===== src/rtl/reg_file_streamer.sv =====
// rtl/reg_file_streamer.sv - block load/dump sequencer for a 2^ADDR_WIDTH x DATA_WIDTH register file
module reg_file_streamer #(
    parameter int ADDR_WIDTH = 6,
    parameter int DATA_WIDTH = 16
) (
    input  logic                  Clock,
    input  logic                  nReset,
    input  logic                  Start,
    input  logic                  Mode,
    input  logic [ADDR_WIDTH-1:0] BaseAddress,
    input  logic [ADDR_WIDTH:0]   Count,
    output logic                  Busy,
    output logic                  Done,
    output logic [ADDR_WIDTH-1:0] AddressA,
    output logic [ADDR_WIDTH-1:0] AddressB,
    output logic [DATA_WIDTH-1:0] WriteData,
    output logic                  WriteEnable,
    input  logic [DATA_WIDTH-1:0] ReadDataA,
    input  logic [DATA_WIDTH-1:0] ReadDataB,
    output logic [DATA_WIDTH-1:0] OutData,
    output logic                  OutValid,
    input  logic                  OutReady,
    input  logic [DATA_WIDTH-1:0] InData,
    input  logic                  InValid,
    output logic                  InReady
);

    typedef enum logic [2:0] {
        IDLE   = 3'd0,
        READ   = 3'd1,
        EMIT_A = 3'd2,
        EMIT_B = 3'd3,
        LOAD   = 3'd4,
        DONE   = 3'd5
    } state_t;

    localparam logic [ADDR_WIDTH:0]   LAST_WORD = (ADDR_WIDTH + 1)'(1);
    localparam logic [ADDR_WIDTH-1:0] STEP_ONE  = ADDR_WIDTH'(1);
    localparam logic [ADDR_WIDTH-1:0] STEP_TWO  = ADDR_WIDTH'(2);

    state_t                  state, state_next;
    logic [ADDR_WIDTH-1:0]   ptr, ptr_next;
    logic [ADDR_WIDTH:0]     remaining, remaining_next;
    logic [DATA_WIDTH-1:0]   hold_a, hold_b;

    always_ff @(posedge Clock) begin
        if (!nReset) begin
            state     <= IDLE;
            ptr       <= '0;
            remaining <= '0;
            hold_a    <= '0;
            hold_b    <= '0;
        end else begin
            state     <= state_next;
            ptr       <= ptr_next;
            remaining <= remaining_next;
            if (state == READ) begin
                hold_a <= ReadDataA;
                hold_b <= ReadDataB;
            end
        end
    end

    // Stream outputs come only from flops: the state register and the hold registers.
    assign OutValid = (state == EMIT_A) || (state == EMIT_B);
    assign OutData  = (state == EMIT_B) ? hold_b : hold_a;

    always_comb begin
        state_next     = state;
        ptr_next       = ptr;
        remaining_next = remaining;
        Busy           = (state != IDLE);
        Done           = 1'b0;
        AddressA       = '0;
        AddressB       = '0;
        WriteData      = '0;
        WriteEnable    = 1'b0;
        InReady        = 1'b0;
        case (state)
            IDLE: begin
                if (Start) begin
                    if (Count == '0) begin
                        state_next = DONE;
                    end else begin
                        ptr_next       = BaseAddress;
                        remaining_next = Count;
                        state_next     = Mode ? LOAD : READ;
                    end
                end
            end
            READ: begin
                AddressA   = ptr;
                AddressB   = ptr + STEP_ONE;
                state_next = EMIT_A;
            end
            EMIT_A: begin
                if (OutReady) begin
                    remaining_next = remaining - LAST_WORD;
                    state_next     = (remaining == LAST_WORD) ? DONE : EMIT_B;
                end
            end
            EMIT_B: begin
                if (OutReady) begin
                    remaining_next = remaining - LAST_WORD;
                    ptr_next       = ptr + STEP_TWO;
                    state_next     = (remaining == LAST_WORD) ? DONE : READ;
                end
            end
            LOAD: begin
                InReady   = 1'b1;
                AddressA  = ptr;
                WriteData = InData;
                // Gated by reset so the word presented on a reset edge is never committed.
                WriteEnable = InValid & nReset;
                if (InValid) begin
                    ptr_next       = ptr + STEP_ONE;
                    remaining_next = remaining - LAST_WORD;
                    if (remaining == LAST_WORD) begin
                        state_next = DONE;
                    end
                end
            end
            DONE: begin
                Done       = 1'b1;
                state_next = IDLE;
            end
            default: state_next = IDLE;
        endcase
    end

endmodule


===== config.mk =====
export PLATFORM = asap7
export DESIGN_NAME = reg_file_streamer
export DESIGN_NICKNAME = d
export VERILOG_FILES = /design/src/rtl/reg_file_streamer.sv
export SDC_FILE = /design/constraint.sdc
export NUM_CORES = 1
export LEC_CHECK = 0
export BUFFER_PORTS_ARGS = -buffer_cell BUFx2_ASAP7_75t_R
export CAP_MARGIN = 20
export CELL_PAD_IN_SITES_DETAIL_PLACEMENT = 0
export CELL_PAD_IN_SITES_GLOBAL_PLACEMENT = 1
export CORE_UTILIZATION = 42
export CORNER = WC
export DETAILED_ROUTE_END_ITERATION = 8
export PLACE_DENSITY = 0.84
export SKIP_LAST_GASP = 1
export SYNTH_ARGS = -nofsm -noshare
export SYNTH_HDL_FRONTEND = slang
export SYNTH_SLANG_ARGS = --single-unit

===== constraint.sdc =====
# times in ps, capacitances in fF
create_clock -name Clock -period 940 [get_ports Clock]
set_input_delay 94 -clock Clock [delete_from_list [all_inputs] [get_ports Clock]]
set_output_delay 94 -clock Clock [all_outputs]
set_load 0.5 [all_outputs]

Word-level counts from Yosys, hierarchy flattened --
Cells that the tools add are included.
Word-level totals: input port bits 67, output and inout bits 49, bits in registers 48
Operators by class: multiplexer cells 27, reduce and logical (&&, ||, !) cells 11, eq/ne operators 13, add/sub/neg operators 3, bitwise gates (word level) 1
Operators with widths (count):
- 6-bit 2-to-1 mux | 6
- 16-bit 2-to-1 mux | 2
- 7-bit 2-to-1 mux | 4
- 3-bit 2-to-1 mux | 9
- 7-bit case mux with 3 select lines | 1
- 6-bit case mux with 3 select lines | 1
- 3-bit case mux with 5 select lines | 1
- 5-bit AND reduction | 3
- 2-bit inequality test (second input constant) | 6
- 3-bit nonzero test | 3
- 7-bit by 1-bit equality test with 1-bit output (second input constant) | 1
- 7-bit zero test | 1
- 7-bit by 1-bit subtractor with 7-bit output (second input constant) | 1
- 6-bit by 1-bit adder with 6-bit output (second input constant) | 1
- 6-bit by 2-bit adder with 6-bit output (second input constant) | 1
- 3-bit by 2-bit equality test with 1-bit output (second input constant) | 2
- 3-bit equality test (second input constant) | 2
- 2-bit OR reduction | 2
- 3-bit by 1-bit equality test with 1-bit output (second input constant) | 1
- 3-bit zero test | 1
- 1-bit 2-to-1 mux | 3
- 2-bit by 1-bit inequality test with 1-bit output (second input constant) | 1
- 1-bit bitwise AND | 1
- 1-bit logical OR | 1

Depth between registers and ports, before layout --
Gate-level depths: netlist (run 1).
depth after elaboration 4, depth in mapped cells 9

Worst setup path after synthesis (run 1) --
OpenSTA, ideal clock, no wires.
kind reg-to-output, start reg state[2], end out AddressA[0], buffers on the path 3, arrival time 373.8 ps, setup slack 472.2 ps, cell stages (with the launch flop) 8, cells stage by stage DFFHQNx1 -> BUFx3 -> INVx2 -> OR3x1 -> BUFx2 -> BUFx2 -> AND2x2 -> NOR2x1
Between the ends: word-level cells in the longest chain between the ends 3, elaborated cells on any way between the ends 4, those cells by class eq/ne (2); mux (1); reduce/logical (1)
Ends and longest elaborated chain:
- start: declaration | RTL line 41 | state_t state, state_next;
- start signal: assignment | RTL line 54 | state <= state_next;
- 3-bit by 1-bit equality test with 1-bit output / 3-bit equality test (equally long branches) | RTL line 79 | case (state)
- 2-bit OR reduction (no source line) (*)
- 6-bit 2-to-1 mux (*) | RTL line 79
- end: declaration | RTL line 14 | output logic [ADDR_WIDTH-1:0] AddressA,
Mark *: on every way between the ends. The rest lies on a longest branch, timed or not.

Worst setup path after layout (run 1) --
start reg state[2], end out AddressB[5]
Between the ends: word-level cells in the longest chain between the ends 2
Ends and longest elaborated chain:
- 3-bit by 1-bit equality test with 1-bit output | RTL line 79
- 6-bit 2-to-1 mux | RTL line 79
- end: declaration | RTL line 15 | output logic [ADDR_WIDTH-1:0] AddressB,
Every way passes these cells.

==> impl_metrics.py, run 1 <==
metrics = {
    "worst_hold_path": {
        "hp-class": "input port to flip-flop",
    },
    "route": {
        "routed_wl_microns": 940,
        "drt-initial-drc-count": 65,
        "drtPass1Iterations": 3,
        "final_antenna_net_count": 0,
        "avgRoutedWirePerCell_microns": 1.832,
        "vias": 3426,
        "drc_errors": 0,
        "vias_per_cell": 6.678,
    },
    "power": {
        "power_per_cell_area_mw_per_mm2": 5500,
        "vdd_drop_max_mv": 1.729,
        "p_leak_nw": 661.2,
    },
    "finish": {
        "finalNonFillerCells": 513,
        "final_nets": 503,
        "antenna_cells": 0,
        "multiInputGateArea_sq_um": 25.11,
        "final.fill_count": 568,
        "drive_above_1_share_pct": 50.34,
        "syn_to_final_growth_pct": 13.43,
        "regArea_sq_um": 14.00,
    },
    "yosys": {
        "ys.flop_type": "DFFHQNx1",
        "ys_top_cells_by_area": "DFFHQNx1, BUFx2, OA211x2",
        "synth_cells": 381,
        "synth-seq-cells": 48,
        "synthesis.nets": 448,
        "yosysTopAreaCell": "DFFHQNx1",
        "synth_top_area_share_pct": 30.85,
        "async_flop_share_pct": 0,
        "netlist_area_sq_um": 45.37,
        "synth.yosys.warnings": 1,
        "avgSynthCellArea_sq_um": 0.1191,
        "ys_types": 32,
        "synth-seq-area-share_pct": 30.85,
    },
    "sta": {
        "fin_worst_skew_ps": 8.210,
        "slew_violations": 0,
        "period_needed_ps": 649.9,
        "tns_ps": 0,
        "worst_pin_slew_ps": 230.1,
        "period_share_pct": 69.14,
        "fmax_ghz": 1.539,
        "setup_violations": 0,
        "slew_headroom_pct": 28.11,
        "finalHoldViolCount": 0,
        "rsz0062_at_grt": "false",
    },
    "setup_path": {
        "slowest_delay_ps": 142,
        "cp-start-kind": "flip-flop",
        "cp_data_required_time_ps": 846,
        "cp.arrival_ps": 556,
        "path_max_fanout": 65,
        "crit_slowest_cell": "DFFHQNx1",
        "path_cells": "INVx2 > OR3x1 > BUFx5 > NOR2x1 > BUFx2",
        "critPathCaptureType": "output pin",
        "worstSetupPathType": "flip-flop to output pin",
    },
    "die": {
        "num_rows": 38,
        "die_x_microns": 12.39,
        "die_area_sq_um": 153.6,
        "core_area_sq_um": 105.8,
        "initial_utilization_pct": 42.88,
        "die_h_microns": 12.39,
        "ios": 116,
    },
    "clock_tree": {
        "clock-sinks": 48,
        "root_buffer": "BUFx2",
        "numCtsBuffers": 5,
        "clk_latency_ps": 84,
        "cts_resized": 0,
        "hold_buffers": 0,
        "clockBufferDepth": 2,
        "cts.reportedPaths.clkPinSlew_ps": 70,
        "cts_max_level": 2,
        "postCtsSetupRepairBufs": 0,
        "cts_tree": "built",
    },
    "outcome": {
        "status": "completed",
    },
    "placed_design": {
        "dpl.hpwl_microns": 702.3,
        "gp_congestion": 0.5214,
        "place_inst": 505,
        "portBuffers": 115,
    },
    "grt": {
        "grt_pass1_wl_microns": 1488,
        "grt_pass1_vias": 3311,
        "grt_max_degree": 66,
        "grt_usage_pct": 7.316,
        "grt_overflow": 0,
    },
    "job": {
        "drv_cap": 0,
    },
}
## layout by cell type (no fill, tap or decap), drive strengths merged, types with 5 or more instances in the layout
master and count:
BUF 123, OAI21 5, OR2 6, AO32 6, AOI21 19, INV 21, DFFHQN 48, NOR2 11
OA21 6, OR3 9, AND3 32, AO221 5, OA211 39, AO21 15, AND2 31, NAND2 43
## final cells by class
| type | instances | area share (%) |
|---|---|---|
| flip-flops and latches | 48 | 27.20 |
| clock buffers | 6 | 0.9348 |
| inverters | 19 | 1.785 |
| clock inverters | 2 | 0.3399 |
| repair buffers | 117 | 16.66 |
| well taps | 76 | 4.306 |
| multi-input cells | 245 | 48.78 |
## critical path: cells and delay by family (launching register included)
kind,cells,cell delay (ps)
buffers and inverters,3,225
flip-flops,1,142
AND/OR/NAND/NOR,2,95
## logic make-up (layout without fill, tap and decap cells)
family / after synthesis / in the layout / share of synthesized area, %
simple gates: 139 / 139 / 27.35
compound gates: 101 / 101 / 26.22
buf+inv: 88 / 144 / 13.82
flops: 48 / 48 / 30.85
xor+xnor: 5 / 5 / 1.767
## metal layers
layer / GRT usage (%) / wire length (microns)
M5: 2.531 / 55
M3: 13.46 / 420
M7: 0 / 0
M4: 3.237 / 99
M6: 0 / 0
M2: 16.83 / 365
## flip-flops by register name, indices dropped and copies added (netlist names)
register   count
ptr            6
state          3
hold_b        16
remaining      7
hold_a        16
## synth_stat cells (all sizes together) (9+ instances only)
master	count
BUF	69
DFFHQN	48
NAND2	43
OA211	39
AND3	32
AND2	31
AOI21	19
INV	19
AO21	15
NOR2	11
OR3	9
## power by group
| part | total, mW | switching [mW] | internal, mW |
|---|---|---|---|
| Combinational | 0.154 | 0.0699 | 0.0839 |
| Sequential | 0.106 | 0.0221 | 0.0842 |
| Clock | 0.0222 | 0.0154 | 0.00682 |
| Total | 0.283 | 0.107 | 0.175 |
## path summary, 6_finish.rpt
path | from | endpoint | slack [ps] | cells after the start
hold / removal | ReadDataB[4] | hold_b[4]$_SDFFE_PN0P_ | 45 | 2
setup reg to reg | state[2]$_SDFFE_PN0P_ | ptr[5]$_SDFFE_PN0P_ | 386 | 6
hold reg to reg | remaining[3]$_SDFFE_PN0P_ | remaining[3]$_SDFFE_PN0P_ | 101 | 1
setup / recovery | state[2]$_SDFFE_PN0P_ | AddressB[5] | 290 | 5
## stage by stage
| step | total power [mW] | hold slack, ps | setup slack, ps | utilization (%) | cell area, sq um |
|---|---|---|---|---|---|
| 5_1_grt | 0.2964 | 36.92 | 246.6 | 48.64 | 51.47 |
| 3_5_place_dp | 0.2637 | 100.7 | 389.3 | 48.02 | 50.81 |
| 4_1_cts | 0.2846 | 42.92 | 283.4 | 48.64 | 51.47 |
| 2_1_floorplan | 0.2534 | 94.40 | 472.2 | - | 45.37 |
| 3_3_place_gp | 0.2622 | 98.37 | 402.7 | 48.02 | 50.81 |
| 6_report | 0.2830 | 45.06 | 290.1 | 48.64 | 51.47 |
Power figures use the tool's default switching activity.
==> run 2: changes to the inputs <==
Settings changed: CORE_UTILIZATION 42 to 36, PLACE_DENSITY 0.84 to 0.76.
Clock period 940 ps to 590 ps, I/O delays scaled along.
==> run 2 against run 1 <==
Against the previous run:
- critical path depth is the same
- clock skew shrank 1.5 ps
- cell area grew 0.96%
- sequential cell count is the same
- final cell count grew 1.6%
- first-iteration DRC count grew 9.2%
- clock power grew 84%
- critical path type unchanged
- largest power group unchanged
- highest routed layer unchanged
==> impl_metrics.py, run 2 (synthesis results as in run 1) <==
metrics = {
    "power": {
        "comb_power_share_pct": 53.9,
        "seq_power_share_pct": 37.1,
        "power_per_cell_area_mw_per_mm2": 8801,
        "p_leak_nw": 669.2,
        "clkPwrFrac_pct": 8.9,
        "total_power_mw": 0.4573,
        "netSwitchingFraction_pct": 38.11,
        "vdd_drop_max_mv": 3.043,
        "p_switching_mw": 0.1743,
        "p_int_mw": 0.2824,
    },
    "setup_path": {
        "r2r_cells": 6,
        "worstSetupPathType": "flip-flop to output pin",
        "cp.arrival_ps": 484,
        "cp_data_required_time_ps": 531,
        "crit_start": "state[1]$_SDFFE_PN0P_",
        "cp-start-kind": "flip-flop",
        "r2r_start": "state[2]$_SDFFE_PN0P_",
        "critPathCaptureType": "output pin",
        "path_max_fanout": 65,
    },
    "grt": {
        "grt_pass1_vias": 3241,
        "grt_usage_pct": 6.694,
        "grt_pass1_wl_microns": 1564,
        "grt_max_degree": 66,
        "grt_overflow": 0,
    },
    "sta": {
        "setup_violations": 0,
        "fmax_ghz": 1.843,
        "tns_ps": 0,
        "fin_worst_skew_ps": 6.698,
        "slew_violations": 0,
        "rsz0062_at_grt": "false",
        "slew_headroom_pct": 47.58,
        "finalHoldViolCount": 0,
        "worst_pin_slew_ps": 167.8,
        "period_share_pct": 91.98,
        "period_needed_ps": 542.7,
    },
    "die": {
        "initial_utilization_pct": 36.67,
        "die_x_microns": 13.23,
        "core_area_sq_um": 123.7,
        "die_h_microns": 13.23,
        "num_rows": 41,
        "ios": 116,
        "die_area_sq_um": 174.9,
    },
    "clock_tree": {
        "postCtsSetupRepairBufs": 0,
        "clockBufferDepth": 2,
        "cts_tree": "built",
        "cts_resized": 1,
        "numCtsBuffers": 5,
        "clock-sinks": 48,
        "cts.reportedPaths.clkPinSlew_ps": 45,
        "cts_max_level": 2,
        "hold_buffers": 0,
        "clk_latency_ps": 85,
        "root_buffer": "BUFx4",
    },
    "route": {
        "drc_errors": 0,
        "vias": 3457,
        "m4WireLength_microns": 91,
        "drt-m2-wl_microns": 419,
        "drtPass1Iterations": 4,
        "final_antenna_net_count": 0,
        "avgRoutedWirePerCell_microns": 1.891,
        "highest_layer": "M5",
        "drt-initial-drc-count": 71,
        "m3_wirelength_microns": 420,
        "vias_per_cell": 6.635,
        "routed_wl_microns": 985,
    },
    "finish": {
        "final_cell_mix": "BUFx2, DFFHQNx1, NAND2x1",
        "final_common_cell": "BUFx2",
        "drive_above_1_share_pct": 50.80,
        "reg.largest.list": "hold_a (16), hold_b (16), remaining (7)",
        "final_area_sq_um": 51.96,
        "antenna_cells": 0,
        "syn_to_final_growth_pct": 14.52,
        "final_nets": 505,
        "utilization_pct": 41.99,
        "finalNonFillerCells": 521,
    },
    "placed_design": {
        "gp_congestion": 0.5157,
        "placed_cell_area_sq_um": 51.16,
        "dpl.hpwl_microns": 741.4,
        "place_inst": 513,
        "portBuffers": 115,
    },
    "worst_hold_path": {
        "holdPathStages": 2,
        "hp-class": "input port to flip-flop",
        "hp-start": "ReadDataA[3]",
    },
    "outcome": {
        "status": "completed",
    },
    "job": {
        "drv_cap": 0,
    },
}
## run 2: metrics by stage
step | worst slack, ps | hold slack, ps
floorplan | 150.2 | 81.20
global placement | 92.93 | 99.68
detailed placement | 91.71 | 99.50
CTS | 42.60 | 16.46
global route | 19.37 | 13.33
finish | 47.33 | 17.97
## run 2: critical path, stage by stage (launching register included)
cell and delay, ps:
DFFHQNx1 127, INVx1 61, OR3x1 47, BUFx6f 72, NOR2x1 42, BUFx2 38
## run 2: final cells by class
type,instances,area [sq um]
Sequential cell,48,14.00
Tap cell,82,2.391
Clock buffer,5,0.5103
Clock inverter,3,0.2770
Fill cell,628,71.78
Timing Repair Buffer,119,8.748
Multi-Input combinational cell,245,25.12
Inverter,19,0.9185
## run 2: final timing paths
path,end,slack (ps)
worst max-delay path,AddressB[5],47
worst min-delay path,hold_a[3]$_SDFFE_PN0P_,18
worst max register to register,ptr[5]$_SDFFE_PN0P_,84
worst min register to register,remaining[3]$_SDFFE_PN0P_,99
## run 2: routing by layer
layer / GRT usage, % / up-vias
M4: 2.451 / 68
M5: 2.261 / 0
M2: 16.55 / 1769
M7: 0 / -
M3: 11.85 / 224
M6: 0 / 0
M1: - / 1396
## run 2: power groups by stage
stage / registers [mW] / logic [mW] / clock network [mW]
2_1_floorplan: 0.158 / 0.245 / 0
3_3_place_gp: 0.174 / 0.246 / 0
6_report: 0.170 / 0.247 / 0.0408
5_1_grt: 0.173 / 0.262 / 0.0445
4_1_cts: 0.170 / 0.248 / 0.0423
3_5_place_dp: 0.174 / 0.247 / 0
==> run 3: changes to the inputs <==
Settings changed: REMOVE_ABC_BUFFERS set to 1.
==> run 3 against run 2 <==
Against the previous run:
- clock skew decreased by 2.3 ps
- sequential share of layout area shrank 0.26 points
- critical endpoint is now OutData[5]
- combinational power about the same
- critical path depth increased by 1
- global-route usage up 0.12 points
- via count is essentially flat
- sequential power barely moved
- clock power is 34% higher
- worst hold slack improved by 1.3 ps
- count of clock-buffer cells in the layout is 2 higher
==> impl_metrics.py, run 3 (synthesis results as in run 1) <==
metrics = {
    "placed_design": {
        "portBuffers": 115,
        "dpl.hpwl_microns": 753.8,
        "gp_congestion": 0.5281,
        "placed_cell_area_sq_um": 51.32,
    },
    "finish": {
        "final_area_sq_um": 52.47,
        "final_common_cell": "BUFx2",
        "utilization_pct": 42.41,
        "final_nets": 507,
        "drive_above_1_share_pct": 50.68,
        "syn_to_final_growth_pct": 15.65,
        "final_cell_mix": "BUFx2, DFFHQNx1, NAND2x1",
        "reg.largest.list": "hold_a (16), hold_b (16), remaining (7)",
        "antenna_cells": 0,
    },
    "route": {
        "vias": 3458,
        "routed_wl_microns": 988,
        "final_antenna_net_count": 0,
        "avgRoutedWirePerCell_microns": 1.893,
        "drtPass1Iterations": 4,
        "vias_per_cell": 6.625,
        "drt-initial-drc-count": 83,
        "drc_errors": 0,
    },
    "sta": {
        "tns_ps": 0,
        "setup_violations": 0,
        "finalHoldViolCount": 0,
        "worst_pin_slew_ps": 151.3,
        "whs_ps": 19.24,
        "fin_worst_skew_ps": 4.411,
        "fmax_ghz": 1.800,
        "period_needed_ps": 555.6,
        "rsz0062_at_grt": "false",
        "period_share_pct": 94.17,
        "slew_headroom_pct": 52.71,
        "slew_violations": 0,
    },
    "die": {
        "initial_utilization_pct": 36.67,
        "die_x_microns": 13.23,
        "core_area_sq_um": 123.7,
        "num_rows": 41,
        "die_h_microns": 13.23,
        "ios": 116,
        "die_area_sq_um": 174.9,
    },
    "clock_tree": {
        "cts_max_level": 2,
        "cts_tree": "built",
        "cts_resized": 0,
        "numCtsBuffers": 5,
        "clk_latency_ps": 82,
        "postCtsSetupRepairBufs": 0,
        "hold_buffers": 0,
        "cts.reportedPaths.clkPinSlew_ps": 42,
        "clockBufferDepth": 2,
        "root_buffer": "BUFx4",
        "clock-sinks": 48,
    },
    "grt": {
        "grt_usage_pct": 6.815,
        "grt_max_degree": 44,
        "grt_overflow": 0,
        "grt-busiest-layer": "M2",
        "grt_pass1_vias": 3322,
        "m4_usage_pct": 2.046,
        "grt.m2_usage_pct": 16.04,
        "grt_pass1_wl_microns": 1578,
        "grtUsagem3_pct": 12.14,
    },
    "setup_path": {
        "critPathCaptureType": "output pin",
        "worstSetupPathType": "flip-flop to output pin",
        "r2r_start": "state[2]$_SDFFE_PN0P_",
        "cp_data_required_time_ps": 531,
        "cp-start-kind": "flip-flop",
        "crit_start": "state[1]$_SDFFE_PN0P_",
        "path_max_fanout": 20,
        "cp.arrival_ps": 497,
    },
    "worst_hold_path": {
        "hp-start": "ReadDataB[0]",
        "hp-class": "input port to flip-flop",
    },
    "outcome": {
        "status": "completed",
    },
    "job": {
        "drv_cap": 0,
    },
    "power": {
        "vdd_drop_max_mv": 3.099,
        "power_per_cell_area_mw_per_mm2": 8978,
        "p_leak_nw": 681.8,
    },
}
## run 3: cell types whose count changed in the layout (fill, tap and decap cells not counted)
| cell | change |
|---|---|
| BUFx2 | +1 |
| BUFx3 | +1 |
| BUFx10 | +1 |
| INVx5 | -2 |
| AND3x1 | +1 |
| AND3x2 | -1 |
| BUFx24 | +1 |
| INVx3 | -1 |
## run 3: per-stage QoR
| stage | power [mW] | instances | setup slack [ps] |
|---|---|---|---|
| final | 0.4711 | 522 | 34.42 |
| after global routing | 0.4933 | 522 | 12.97 |
| after CTS | 0.4743 | 522 | 34.68 |
| after detailed placement | 0.4209 | 515 | 101.1 |
| after global placement | 0.4198 | 515 | 111.6 |
| after floorplan | 0.3705 | 312 | -142.4 |
## run 3: layout make-up
type,instances,area (sq um)
fillers,655,71.27
flip-flops and latches,48,14.00
repair buffers,121,8.908
inverters,19,0.9185
clock buffers,7,1.152
multi-input cells,245,25.11
well taps,82,2.391
## run 3: per-layer routing
layer	wire length, microns	vias up
M1	-	1399
M4	83	89
M3	428	213
M2	393	1753
M7	0	-
M5	82	2
M6	0	2
## run 3: report_power, final
part | leakage (nW) | total (mW) | switching, mW | internal [mW]
Sequential | 130 | 0.169 | 0.0349 | 0.134
Clock | 22.4 | 0.0547 | 0.0238 | 0.0309
Combinational | 529 | 0.247 | 0.113 | 0.134
Total | 682 | 0.471 | 0.172 | 0.299
## run 3: final timing paths
check,slack (ps),depth (start not counted),end
setup / recovery,34,6,OutData[5]
hold / removal,19,2,hold_b[0]$_SDFFE_PN0P_
setup reg to reg,97,6,remaining[3]$_SDFFE_PN0P_
hold reg to reg,101,1,remaining[3]$_SDFFE_PN0P_
## run 3: critical path, stage by stage, from the launching register on
cell      delay [ps]
DFFHQNx1         125
INVx1             62
AND3x1            48
BUFx2             72
AND2x2            53
AOI21x1           15
BUFx2             35
